**src/rtl/oram_arb.sv**
```systemverilog
// Purpose : three-requester burst arbiter in front of a single-port SRAM (conv / act-pool / store).
// Latency : grant one cycle after req is seen in IDLE; one beat per cycle; read data one cycle after its beat.
// Backpres: none on the SRAM side; requesters wait in IDLE, owner paces wdata from its beat pulse.
//
// Ports:
//   clk, rst            single clock, synchronous active-high reset
//   req/req_we          per-requester burst request and direction (1=write)
//   req_addr/req_len    per-requester start address and len (beats = len+1), slice i at [W*i +: W]
//   req_wdata           per-requester write data for the current beat
//   flush               abort the active burst (no beat that cycle)
//   gnt/beat/rvld       one-hot owner, beat-issued strobe, read-data valid
//   rdata               read data shared by all requesters
//   busy                a burst is in progress
//   sram_*              SRAM port, read latency one cycle
//
// Build option: define ORAM_ARB_FIXED_PRIO_EN for fixed priority 0 > 1 > 2 instead of round-robin.

module oram_arb #(
    parameter int AW = 12,
    parameter int DW = 32,
    parameter int LW = 4
) (
    input  logic            clk,
    input  logic            rst,
    input  logic [2:0]      req,
    input  logic [2:0]      req_we,
    input  logic [3*AW-1:0] req_addr,
    input  logic [3*LW-1:0] req_len,
    input  logic [3*DW-1:0] req_wdata,
    input  logic            flush,
    output logic [2:0]      gnt,
    output logic [2:0]      beat,
    output logic [2:0]      rvld,
    output logic [DW-1:0]   rdata,
    output logic            busy,
    output logic            sram_en,
    output logic            sram_we,
    output logic [AW-1:0]   sram_addr,
    output logic [DW-1:0]   sram_wdata,
    input  logic [DW-1:0]   sram_rdata
);

    typedef enum logic {
        IDLE  = 1'b0,
        BURST = 1'b1
    } state_t;

    // Burst context captured when the winner is latched; req changes are ignored afterwards.
    typedef struct packed {
        logic [1:0]    owner;
        logic          we;
        logic [AW-1:0] base;
        logic [LW-1:0] len;
    } burst_t;

    state_t        state_q, state_d;
    burst_t        cur_q;
    burst_t        cand;
    logic [LW-1:0] cnt_q;
    logic [1:0]    ptr_q;
    logic [2:0]    rvld_q;
    logic [1:0]    win;
    logic [2:0]    owner_oh;
    logic [DW-1:0] owner_wdata;
    logic          last_beat;
    logic          beat_issue;

    // ------------------------------------------------------------------
    // Arbitration
    // ------------------------------------------------------------------
`ifdef ORAM_ARB_FIXED_PRIO_EN
    always_comb begin
        win = 2'd2;
        if (req[0]) begin
            win = 2'd0;
        end else if (req[1]) begin
            win = 2'd1;
        end
    end
`else
    function automatic logic [1:0] nxt(input logic [1:0] p);
        return (p == 2'd2) ? 2'd0 : p + 2'd1;
    endfunction

    logic [1:0] c0, c1, c2;

    // Search order starts one past the last owner so every requester gets a turn.
    always_comb begin
        c0  = nxt(ptr_q);
        c1  = nxt(c0);
        c2  = nxt(c1);
        win = c2;
        if (req[c0]) begin
            win = c0;
        end else if (req[c1]) begin
            win = c1;
        end
    end
`endif

    // Context of the current winner, captured only in IDLE.
    always_comb begin
        cand       = '0;
        cand.owner = win;
        case (win)
            2'd0: begin
                cand.we   = req_we[0];
                cand.base = req_addr[0 +: AW];
                cand.len  = req_len[0 +: LW];
            end
            2'd1: begin
                cand.we   = req_we[1];
                cand.base = req_addr[AW +: AW];
                cand.len  = req_len[LW +: LW];
            end
            default: begin
                cand.we   = req_we[2];
                cand.base = req_addr[2*AW +: AW];
                cand.len  = req_len[2*LW +: LW];
            end
        endcase
    end

    // Owner decode and its live write data (owner advances wdata after each beat).
    always_comb begin
        case (cur_q.owner)
            2'd0: begin
                owner_oh    = 3'b001;
                owner_wdata = req_wdata[0 +: DW];
            end
            2'd1: begin
                owner_oh    = 3'b010;
                owner_wdata = req_wdata[DW +: DW];
            end
            default: begin
                owner_oh    = 3'b100;
                owner_wdata = req_wdata[2*DW +: DW];
            end
        endcase
    end

    assign last_beat = (cnt_q == cur_q.len);

    // ------------------------------------------------------------------
    // FSM: state register
    // ------------------------------------------------------------------
    always_ff @(posedge clk) begin
        if (rst) begin
            state_q <= IDLE;
        end else begin
            state_q <= state_d;
        end
    end

    // FSM: next state
    always_comb begin
        state_d = state_q;
        case (state_q)
            IDLE: begin
                if (|req) begin
                    state_d = BURST;
                end
            end
            BURST: begin
                // Flush wins over a pending last beat: nothing is issued in a flush cycle.
                if (flush || last_beat) begin
                    state_d = IDLE;
                end
            end
            default: state_d = IDLE;
        endcase
    end

    // FSM: outputs
    always_comb begin
        busy       = (state_q == BURST);
        beat_issue = busy && !flush;
        gnt        = busy ? owner_oh : 3'b000;
        beat       = beat_issue ? owner_oh : 3'b000;
        sram_en    = beat_issue;
        sram_we    = beat_issue && cur_q.we;
        // Address wraps modulo 2^AW by truncation of the sum.
        sram_addr  = beat_issue ? (cur_q.base + AW'(cnt_q)) : '0;
        sram_wdata = beat_issue ? owner_wdata : '0;
        rvld       = rvld_q;
        rdata      = (|rvld_q) ? sram_rdata : '0;
    end

    // ------------------------------------------------------------------
    // Datapath registers
    // ------------------------------------------------------------------
    always_ff @(posedge clk) begin
        if (rst) begin
            cur_q  <= '0;
            cnt_q  <= '0;
            ptr_q  <= 2'd2;
            rvld_q <= 3'b000;
        end else begin
            // Read data returns one cycle after the beat; reset drops anything in flight.
            rvld_q <= (beat_issue && !cur_q.we) ? owner_oh : 3'b000;
            if (state_q == IDLE) begin
                cnt_q <= '0;
                if (|req) begin
                    cur_q <= cand;
                    ptr_q <= win;
                end
            end else if (flush || last_beat) begin
                cnt_q <= '0;
            end else begin
                cnt_q <= cnt_q + LW'(1);
            end
        end
    end

endmodule

```
**config.mk**
```make
export PLATFORM = asap7
export DESIGN_NAME = oram_arb
export DESIGN_NICKNAME = d
export VERILOG_FILES = /design/src/rtl/oram_arb.sv
export SDC_FILE = /design/constraint.sdc
export NUM_CORES = 1
export LEC_CHECK = 0
export BUFFER_PORTS_ARGS = -buffer_cell BUFx2_ASAP7_75t_R
export CORE_ASPECT_RATIO = 0.7
export CORE_MARGIN = 1.2
export CORE_UTILIZATION = 45
export CORNER = TC
export DETAILED_ROUTE_END_ITERATION = 12
export HOLD_SLACK_MARGIN = 2.0
export PLACE_DENSITY = 0.93
export SLEW_MARGIN = 20
export SYNTH_ARGS = -nofsm -noshare
export SYNTH_HDL_FRONTEND = slang
export SYNTH_SLANG_ARGS = --single-unit
```
**constraint.sdc**
```tcl
# times in ps, capacitances in fF
create_clock -name clk -period 910 [get_ports clk]
set_input_delay 45.5 -clock clk [delete_from_list [all_inputs] [get_ports clk]]
set_output_delay 45.5 -clock clk [all_outputs]
set_load 3 [all_outputs]
```
# Word level (Yosys, flattened, before mapping)
# Cells that the tools add are included.
# Widths: inputs -> output; s select.
# op_classes
n_lt_le_gt_ge	2
n_eq_ne	6
bitwise_logic	2
n_mux	20
n_addsub	5
n_reduce_logical	13
# ops
op	count
$mux 32	2
$pmux 32 s2	1
$pmux 17 s2	1
$add 12x4->12	1
$mux 12	1
$mux 2	5
$reduce_or 3->1	3
$add 2x1->2 const B	3
$eq 2x2->1 const B	3
$lt 2x3->1 const B	2
$mux 3	2
$pmux 3 s2	1
$add 4x1->4 const B	1
$bmux 1 s2	2
$eq 2x1->1 const B	2
$eq 4x4->1	1
$logic_not 2->1	2
$mux 1	4
$logic_and 1x1->1	3
$logic_not 1->1	2
$not 1->1	2
$pmux 1 s2	1
$reduce_and 2->1	1
$reduce_or 2->1	1
$logic_or 1x1->1	1
# word_totals
register_bits	29
in_bits	185
wordCells	56
output_inout_bits	88

# Logic depth before layout (Yosys ltp)
# Gate-level depths: netlist of the first run.
# depth
depth_word	10
mapped_depth	9
depth_no_buf	8

# Least setup slack after synthesis of the first run
# Ideal clock, no wire load.
# synth_timing
path_kind	flip-flop to output port
startpoint	register cnt_q[0]
endpoint	output port sram_addr[11]
stages_incl_launch_ff	10
n_path_buf	1
arrival_ps	293.7
slack_ps	570.8
cell_sequence	DFFHQNx1 > BUFx2 > NOR2x1 > FAx1 > INVx1 > FAx1 > MAJx2 > OR4x1 > XOR2x2 > AND2x2
# synth_via
elab_chain_cells	2
# synth_lines
item	line_no	rtl
from (decl)	59	logic [LW-1:0] cnt_q;
from (signal assigned)	210	cnt_q <= cnt_q + LW'(1);
$add 12x4->12	183	sram_addr = beat_issue ? (cur_q.base + AW'(cnt_q)) : '0;
$mux 12	183	
to (decl)	38	output logic [AW-1:0] sram_addr,
# Every way passes these cells.

# Worst setup path in the final report of the first run
# layout_timing
startpoint	register cur_q[17] (netlist name)
endpoint	output port sram_wdata[2]
# layout_via
elab_chain_cells	3
elab_cells_between_ends	4
# layout_lines
item	line_no	rtl
from (decl)	57	burst_t cur_q;
from (signal assigned)	204	cur_q <= cand;
$eq 2x1->1 or $logic_not 2->1 (tied branches)	126	case (cur_q.owner)
$pmux 32 s2 *	126	
$mux 32 *	184	sram_wdata = beat_issue ? owner_wdata : '0;
to (decl)	39	output logic [DW-1:0] sram_wdata,
# Every way passes the cells marked *; elsewhere a longest branch is shown, timed or not.

==> impl_metrics.yaml, run 1 <==
global_route:
  grt_max_degree: 48
  grt_use_total_pct: 12.36
  grt_pass1_vias: 4412
  grt_overflow_total: 0
  grt_pass1_wl_um: 2327
synthesis:
  synth_cell_type_count: 32
  syn_avg_cell_area_um2: 0.1153
  synth.most_common_cell: "AND2x2"
  yosysWarnings: 1
  synth_ff_type: "DFFHQNx1"
  synth-seq-area-share_pct: 19.18
  synth.ff_latch_count: 28
  async_flop_share_pct: 0
  yosys-top-cells-count: "AND2x2 (62), OA211x2 (43), AO21x1 (33), DFFHQNx1 (28), OR2x2 (24)"
  syn_inst: 369
  yosysTopAreaCell: "DFFHQNx1"
  synth_area_leaders: "DFFHQNx1 (19%), AND2x2 (13%), OA211x2 (12%)"
  synth_top_area_share_pct: 19.18
  synth_nets: 556
  synth_area_um2: 42.56
floorplanning:
  io_pins: 273
  row_count: 29
  start_util_pct: 47.04
  fp.dieW_um: 14.02
  core-area_um2: 90.48
  die-area_um2: 147.7
  die_h_um: 10.54
drt:
  drc: 0
  ant_nets: 0
  firstDrtPassIters: 4
  wire_per_inst_um: 2.393
  via_per_inst: 7.178
  routed_wl_um: 1596
  num_vias: 4788
  m4WireLength_um: 340
  m3_length_um: 639
  drt_iter0_drc: 145
  routedLengthm2_um: 469
power_and_ir_drop:
  power.density_nw_per_um2: 2382
  ir_worst_vdd_uv: 898.0
  p_total_w: 0.0001457
  power_leakage_nw: 60.56
sta:
  clock_skew_ps: 3.282
  fin_hold_ws_ps: 8.782
  fin_crit_sh_pct: 56.11
  relSlewSlack_pct: 29.68
  finalHoldViolCount: 0
  tightest_slew_ps: 225.0
  rsz0062_at_grt: "no"
  fin_ws_ps: 399.4
  final_max_slew_viol_count: 0
  setup_viol: 0
  final.setup.tns_ps: 0
  fmax_mhz: 1959
  period_needed_ps: 510.6
run_status:
  outcome: "complete, no violations"
hold_path:
  hp-class: "in -> reg"
  hold_depth: 2
clock_tree:
  clock-root-buffer: "BUFx4"
  cts_hold_buf: 0
  clockBufferDepth: 2
  path_clk_slew_ps: 29
  cts_setup_buffers: 0
  cts_sinks: 28
  post_cts_resize_count: 0
  cts_buffers: 3
  cts_tree: "built"
  h-tree-depth: 1
  clk_latency_ps: 56
setup_path:
  crit_path_start_kind: "flip-flop"
  rr_worst_depth: 3
  cp_cell_sequence: "INVx1, AND3x1, AO32x1, AO21x1, BUFx2"
  endpoint_kind: "primary output"
  max_stage_delay_ps: 126
  critPathSlowestCell: "DFFHQNx1"
  cp.arrival_ps: 465
  worstSetupPathType: "reg -> out"
  required_ps: 865
  crit_fanout: 28
run:
  maxCapViolCount: 0
placed_design:
  hpwl_um: 1348
  dp_slack_ps: 469.8
  io_buffers: 272
  gp_congestion: 0.6565
final_layout:
  drive_above_1_share_pct: 73.56
  post-route-util_pct: 67.58
  finalNetCount: 797
  antenna_cells: 0
  syn_to_final_growth_pct: 43.68
[per-stage QoR]
step	area, µm²	cells
6_report	61.15	667
3_5_place_dp	60.77	663
2_1_floorplan	42.56	369
3_3_place_gp	60.77	663
4_1_cts	61.15	667
5_1_grt	61.15	667
[power breakdown]
group	switching [W]	leakage, nW	internal (W)	total [W]
clock network	0.0000113	0.435	0.00000651	0.0000178
logic	0.0000340	53.8	0.0000436	0.0000777
registers	0.00000764	6.30	0.0000424	0.0000501
total	0.0000530	60.6	0.0000926	0.000146
[cells in the final DEF, fill, tap and decap left out, types with 14 or more instances in the layout]
master / count
OR2x2: 24
DFFHQNx1: 28
AND2x2: 62
OA21x2: 18
INVx1: 14
OA211x2: 43
NAND2x1: 19
AO221x1: 17
AO21x1: 33
BUFx2: 272
[worst paths after layout]
kind / startpoint / endpoint / slack [ps]
setup / recovery: cur_q[17] / sram_wdata[2] / 399
hold / removal: rst / ptr_q[1] / 9
setup reg to reg: cur_q[17] / rvld[1] / 541
hold reg to reg: cur_q[16] / rvld[2] / 74
[area by class of cell]
cell class                 count  area [µm²]
tap                           58       1.691
timing repair buffer         273       19.92
multi-input combinational    288       30.25
inverter                      16      0.7436
clock buffer                   3      0.3062
fill                         488       29.34
clock inverter                 1     0.07290
sequential                    28       8.165
[worst max-delay path: cells and delay by family, from the launching register on]
kind | cells | cell delay [ps]
buffers and inverters | 2 | 148
AO/OA/AOI/OAI | 2 | 57
AND/OR/NAND/NOR | 1 | 73
flip-flops | 1 | 126
[sequential cells by signal, summed over array words and instances (netlist names)]
register and count:
cur_q 19, cnt_q 4, rvld 3, busy 1, ptr_q 1
[metal layers]
layer  track usage [%]  part of all wire, %  vias up
M1                   -                    -     1796
M2               24.57                   29     2266
M3               22.95                   40      571
M4               8.331                   21      149
M5               4.943                  9.1        6
M6                   0                    0        0
M7                   0                    0        -
[logic make-up after synthesis]
group           count (synthesis)  synth area share [%]
compound gates                136                 36.01
simple gates                  135                 28.67
buf+inv                        53                 9.729
flops                          28                 19.18
xor+xnor                       12                 4.522
fa+ha+maj                       5                 1.884
Power figures use the tool's default switching activity.
==> inputs of run 2 (changes only) <==
--- a/config.mk
+++ b/config.mk
@@ -5,14 +5,15 @@
 export SDC_FILE = /design/constraint.sdc
 export NUM_CORES = 1
 export LEC_CHECK = 0
+export ABC_AREA = 1
 export BUFFER_PORTS_ARGS = -buffer_cell BUFx2_ASAP7_75t_R
 export CORE_ASPECT_RATIO = 0.7
 export CORE_MARGIN = 1.2
-export CORE_UTILIZATION = 45
+export CORE_UTILIZATION = 40
 export CORNER = TC
 export DETAILED_ROUTE_END_ITERATION = 12
 export HOLD_SLACK_MARGIN = 2.0
-export PLACE_DENSITY = 0.93
+export PLACE_DENSITY = 0.85
 export SLEW_MARGIN = 20
 export SYNTH_ARGS = -nofsm -noshare
 export SYNTH_HDL_FRONTEND = slang
==> constraint.sdc (replaced) <==
# times in ps, capacitances in fF
create_clock -name clk -period 460 [get_ports clk]
set_input_delay 23 -clock clk [delete_from_list [all_inputs] [get_ports clk]]
set_output_delay 23 -clock clk [all_outputs]
set_load 3 [all_outputs]
==> run 2 against run 1 <==
Compared with the run above:
- register-to-register slack got worse by 410 ps
- cell count is 23% higher
- die area increased by 25%
- clock-buffer cell count grew 1
- non-clock buffer count is 32 higher
==> impl_metrics.yaml, run 2 <==
synthesis:
  synth_ff_type: "DFFHQNx1"
  yosysTopAreaCell: "DFFHQNx1"
  synth.most_common_cell: "INVx1"
  yosysWarnings: 1
  syn_avg_cell_area_um2: 0.1045
  synth_area_leaders: "DFFHQNx1 (16%), NOR2x1 (13%), AOI21x1 (11%)"
  synth_top_area_share_pct: 16.35
  synth.ff_latch_count: 28
  synth_area_um2: 49.94
  yosys-top-cells-count: "INVx1 (92), NOR2x1 (75), AOI21x1 (47), AO21x1 (39), DFFHQNx1 (28)"
  synth_nets: 665
  syn_inst: 478
  synth_cell_type_count: 28
  async_flop_share_pct: 0
  synth-seq-area-share_pct: 16.35
drt:
  ant_nets: 0
  wire_per_inst_um: 1.945
  drt_iter0_drc: 133
  routed_wl_um: 1601
  drc: 0
  via_per_inst: 6.402
  firstDrtPassIters: 5
  num_vias: 5269
final_layout:
  drive_above_1_share_pct: 47.28
  antenna_cells: 0
  layout_common_cells: "BUFx2 (299), INVx1 (92), NOR2x1 (75)"
  finalNetCount: 943
  final_cells: 823
  largest_register_ffs: 19
  syn_to_final_growth_pct: 43.06
  final_common_cell: "BUFx2"
  fillers: 633
  stdcell_area_um2: 71.44
  regMostFlops: "cur_q"
sta:
  fin_ws_ps: 65.41
  fmax_mhz: 2534
  fin_hold_ws_ps: 1.738
  setup_viol: 0
  tightest_slew_ps: 132.1
  relSlewSlack_pct: 58.72
  rsz0062_at_grt: "no"
  fin_crit_sh_pct: 85.78
  final_max_slew_viol_count: 0
  final.setup.tns_ps: 0
  finalHoldViolCount: 0
  clock_skew_ps: 3.158
  period_needed_ps: 394.6
setup_path:
  required_ps: 437
  worstSetupPathType: "reg -> out"
  cp_cell_sequence: "NOR2x1, FAx1, INVx1, FAx1, OR3x1, NAND2x1, AO21x1, AOI21x1, BUFx2"
  rrSetupSlack_ps: 133
  timing.rr.end: "cur_q[14]"
  r2r_start: "ptr_q[1]"
  crit_path_frequent_cell: "FAx1"
  crit_fanout: 6
  critPathSlowestCell: "DFFHQNx1"
  crit_path_start_kind: "flip-flop"
  endpoint_kind: "primary output"
  cp.arrival_ps: 372
  rr_worst_depth: 9
  max_stage_delay_ps: 80
clock_tree:
  h-tree-depth: 1
  cts_sinks: 28
  clock-root-buffer: "BUFx4"
  clk_latency_ps: 55
  cts_tree: "built"
  clockBufferDepth: 2
  post_cts_resize_count: 0
  path_clk_slew_ps: 29
  cts_buffers: 3
placed_design:
  hpwl_um: 1362
  dp_slack_ps: 129.4
  placed_area_um2: 69.05
  io_buffers: 272
  gp_congestion: 0.5538
  dp.cells: 792
run:
  maxCapViolCount: 0
hold_path:
  min_from: "req_we[2]"
  hold_end: "cur_q[16]"
  hold_depth: 5
  hp-class: "in -> reg"
floorplanning:
  fp.dieW_um: 15.75
  row_count: 34
  core-area_um2: 121.9
  die-area_um2: 185.1
  start_util_pct: 40.95
  die_h_um: 11.75
  io_pins: 273
global_route:
  grt_max_degree: 34
  grt_pass1_vias: 4890
  grt_pass1_wl_um: 2421
  grt_use_total_pct: 9.964
  grt_overflow_total: 0
power_and_ir_drop:
  power_leakage_nw: 61.02
  ir_worst_vdd_uv: 1508
  power.density_nw_per_um2: 4515
run_status:
  outcome: "complete, no violations"
run 2: changes by cell type after synthesis, sizes merged, moves of 7 or more:
cell / previous run / this run
AND2: 63 / 24
NAND3: 0 / 18
NOR2: 6 / 76
OA21: 18 / 8
AOI21: 0 / 47
AO221: 17 / 7
XOR2: 11 / 0
OAI21: 8 / 22
OR2: 25 / 1
INV: 16 / 97
AND3: 12 / 19
AO22: 9 / 25
OA211: 43 / 0
run 2: how the worst max path moves through the flow:
| stage | start | to | cells past startpoint | slack (ps) |
|---|---|---|---|---|
| floorplan | cnt_q[0] | sram_addr[11] | 9 | 166 |
| global placement | cnt_q[0] | sram_addr[11] | 9 | 135 |
| detailed placement | cnt_q[0] | sram_addr[11] | 9 | 129 |
| CTS | cnt_q[0] | sram_addr[11] | 9 | 66 |
| global route | cnt_q[0] | sram_addr[11] | 9 | 51 |
| finish | cnt_q[0] | sram_addr[11] | 9 | 65 |
run 2: stage by stage:
step | util [%] | total power, W
6_report | 58.58 | 0.0003225
3_5_place_dp | 56.62 | 0.0002813
5_1_grt | 58.58 | 0.0003346
2_1_floorplan | - | 0.0002427
3_3_place_gp | 56.62 | 0.0002795
4_1_cts | 58.58 | 0.0003225
run 2: what timing repair did:
| item | in CTS | in global routing |
|---|---|---|
| setup buffers | 0 | 0 |
| endpoints found under the hold margin | 17 | 0 |
| hold buffers | 27 | 0 |
run 2: where the power goes:
group	total, W	internal, W	leakage, nW	switching [W]
Sequential	0.0000943	0.0000841	6.31	0.0000102
Combinational	0.000191	0.0000871	54.2	0.000104
Clock	0.0000372	0.0000159	0.495	0.0000213
Total	0.000323	0.000187	61.0	0.000135
run 2: layer usage:
layer / vias to the layer above / track usage [%] / wire [µm]
M4: 152 / 3.619 / 252
M5: 2 / 5.245 / 147
M3: 477 / 17.99 / 660
M7: - / 0 / 0
M6: 0 / 0 / 0
M2: 2533 / 22.12 / 541
M1: 2105 / - / -
run 2: cell families (layout without fill, tap and decap cells):
logic type                 Yosys count  in the layout  synth area share (%)
xor gates and xnor gates             6              6                 1.927
AOI/OAI and AO/OA                  153            153                 34.36
adders and majority gates            2              2                0.8175
buffers and inverters              129            406                 15.30
and+or+nand+nor                    160            160                 31.24
DFF                                 28             28                 16.35
run 2: final cells by class:
cell class / count / area (µm²) / area share, %
multi-input combinational: 321 / 34.13 / 47.78
timing repair buffer: 305 / 22.38 / 31.33
sequential: 28 / 8.165 / 11.43
inverter: 97 / 4.359 / 6.102
tap: 68 / 1.983 / 2.776
clock buffer: 4 / 0.4228 / 0.5918
run 2: worst max-delay path, delay by kind of cell (launching register included):
kind / cells / cell delay [ps]
AOI/OAI and AO/OA: 2 / 37
DFF: 1 / 80
and+or+nand+nor: 3 / 71
adders and majority gates: 2 / 77
buffers and inverters: 2 / 51
==> inputs of run 3 (changes only) <==
--- a/config.mk
+++ b/config.mk
@@ -14,6 +14,7 @@
 export DETAILED_ROUTE_END_ITERATION = 12
 export HOLD_SLACK_MARGIN = 2.0
 export PLACE_DENSITY = 0.85
+export REMOVE_ABC_BUFFERS = 1
 export SLEW_MARGIN = 20
 export SYNTH_ARGS = -nofsm -noshare
 export SYNTH_HDL_FRONTEND = slang
==> run 3 against run 2 <==
Compared with the run above:
- sequential power is essentially flat
- register-to-register slack worse by 10 ps
- worst setup slack worse by 13 ps
- largest cell class unchanged
==> impl_metrics.yaml, run 3 (synthesis gave the netlist of run 2 again) <==
clock_tree:
  h-tree-depth: 1
  clk_latency_ps: 55
  cts_buffers: 3
  cts_setup_buffers: 0
  clock-root-buffer: "BUFx4"
  cts_tree: "built"
  path_clk_slew_ps: 28
  cts_sinks: 28
  clockBufferDepth: 2
final_layout:
  drive_above_1_share_pct: 47.28
  layout.area.seq_um2: 8.165
  syn_to_final_growth_pct: 42.98
  antenna_cells: 0
  final_common_cell: "BUFx2"
  fillers: 659
  regMostFlops: "cur_q"
  finalNetCount: 944
  layout_common_cells: "BUFx2 (300), INVx1 (92), NOR2x1 (75)"
  multi_input_area_um2: 34.13
  largest_register_ffs: 19
sta:
  final.setup.tns_ps: 0
  tightest_slew_ps: 172.2
  rsz0062_at_grt: "no"
  setup_viol: 0
  final_max_slew_viol_count: 0
  relSlewSlack_pct: 46.19
  period_needed_ps: 407.2
  fin_crit_sh_pct: 88.52
  fin_hold_ws_ps: 1.735
  clock_skew_ps: 3.297
  fmax_mhz: 2456
  finalHoldViolCount: 0
floorplanning:
  io_pins: 273
  start_util_pct: 40.95
  die_h_um: 11.75
  core-area_um2: 121.9
  fp.dieW_um: 15.75
  row_count: 34
  die-area_um2: 185.1
drt:
  firstDrtPassIters: 4
  wire_per_inst_um: 1.973
  num_vias: 5268
  ant_nets: 0
  routed_wl_um: 1624
  drt_iter0_drc: 70
  drc: 0
  via_per_inst: 6.401
setup_path:
  cp.arrival_ps: 384
  critPathSlowestCell: "INVx1"
  path_buf_inv: 2
  crit_fanout: 27
  max_stage_delay_ps: 89
  worstSetupPathType: "reg -> out"
  endpoint_kind: "primary output"
  crit_path_start_kind: "flip-flop"
  required_ps: 437
  cp_cell_sequence: "NOR2x1, INVx1, AO21x1, AOI21x1, BUFx2"
  crit_family: "buffers and inverters"
global_route:
  grt_pass1_vias: 5056
  grt_pass1_wl_um: 2464
  grt_use_total_pct: 10.23
  grt_max_degree: 34
  grt_overflow_total: 0
power_and_ir_drop:
  p_int_w: 0.0001837
  pwr-share-clk_pct: 10.3
  power_leakage_nw: 60.97
  power.density_nw_per_um2: 4467
  comb_power_share_pct: 60.2
  p_seq_share_pct: 29.5
  ir_worst_vdd_uv: 1329
  switchingPower_w: 0.0001352
  switching_share_pct: 42.39
run_status:
  outcome: "complete, no violations"
run:
  maxCapViolCount: 0
placed_design:
  io_buffers: 272
  gp_congestion: 0.6015
  hpwl_um: 1387
hold_path:
  hp-class: "in -> reg"
run 3: tightest hold or removal path: stages:
cell     delay (ps)
BUFx2            15
INVx1             7
AOI21x1           7
NOR2x1           11
AOI21x1           9
run 3: per-layer routing:
metal | vias to the layer above | routed length [µm] | global-route usage (%)
M1 | 2106 | - | -
M2 | 2525 | 557 | 22.47
M3 | 444 | 655 | 18.13
M4 | 193 | 233 | 3.938
M5 | 0 | 177 | 5.878
M6 | 0 | 0 | 0
M7 | - | 0 | 0
run 3: power groups by stage:
stage / sequential (W) / clock, W / combinational [W]
final: 0.0000940 / 0.0000330 / 0.000192
after detailed placement: 0.0000971 / 0 / 0.000184
after global placement: 0.0000969 / 0 / 0.000183
after floorplan: 0.0000956 / 0 / 0.000131
after CTS: 0.0000940 / 0.0000327 / 0.000191
after global routing: 0.0000947 / 0.0000346 / 0.000201
run 3: cell type report:
type | count | share of cell area, %
timing repair buffer | 306 | 31.45
inverter | 97 | 6.106
multi-input combinational | 321 | 47.80
sequential | 28 | 11.44
clock buffer | 3 | 0.4288
tap | 68 | 2.777
run 3: path summary, 6_finish.rpt:
kind | start | to | slack [ps] | cells after the start
worst max register to register | busy | cnt_q[3] | 123 | 5
worst min-delay path | req_len[10] | cur_q[2] | 2 | 5
worst min register to register | cur_q[16] | rvld[1] | 69 | 1
worst max-delay path | busy | sram_addr[5] | 53 | 5
run 3: stage by stage:
stage	area (µm²)	instances	total power, W	utilization [%]	setup WS, ps
3_5_place_dp	69.05	792	0.0002814	56.62	119.8
5_1_grt	71.40	823	0.0003306	58.55	35.06
4_1_cts	71.40	823	0.0003182	58.55	55.94
6_report	71.40	823	0.0003189	58.55	52.82
3_3_place_gp	69.05	792	0.0002800	56.62	123.4
2_1_floorplan	46.66	446	0.0002263	-	93.54
run 3: repair_timing:
item,4_1_cts,5_1_grt
gates resized for setup,0,0
hold endpoints to repair,17,0
endpoints found under the setup margin,0,0
hold buffers,28,0
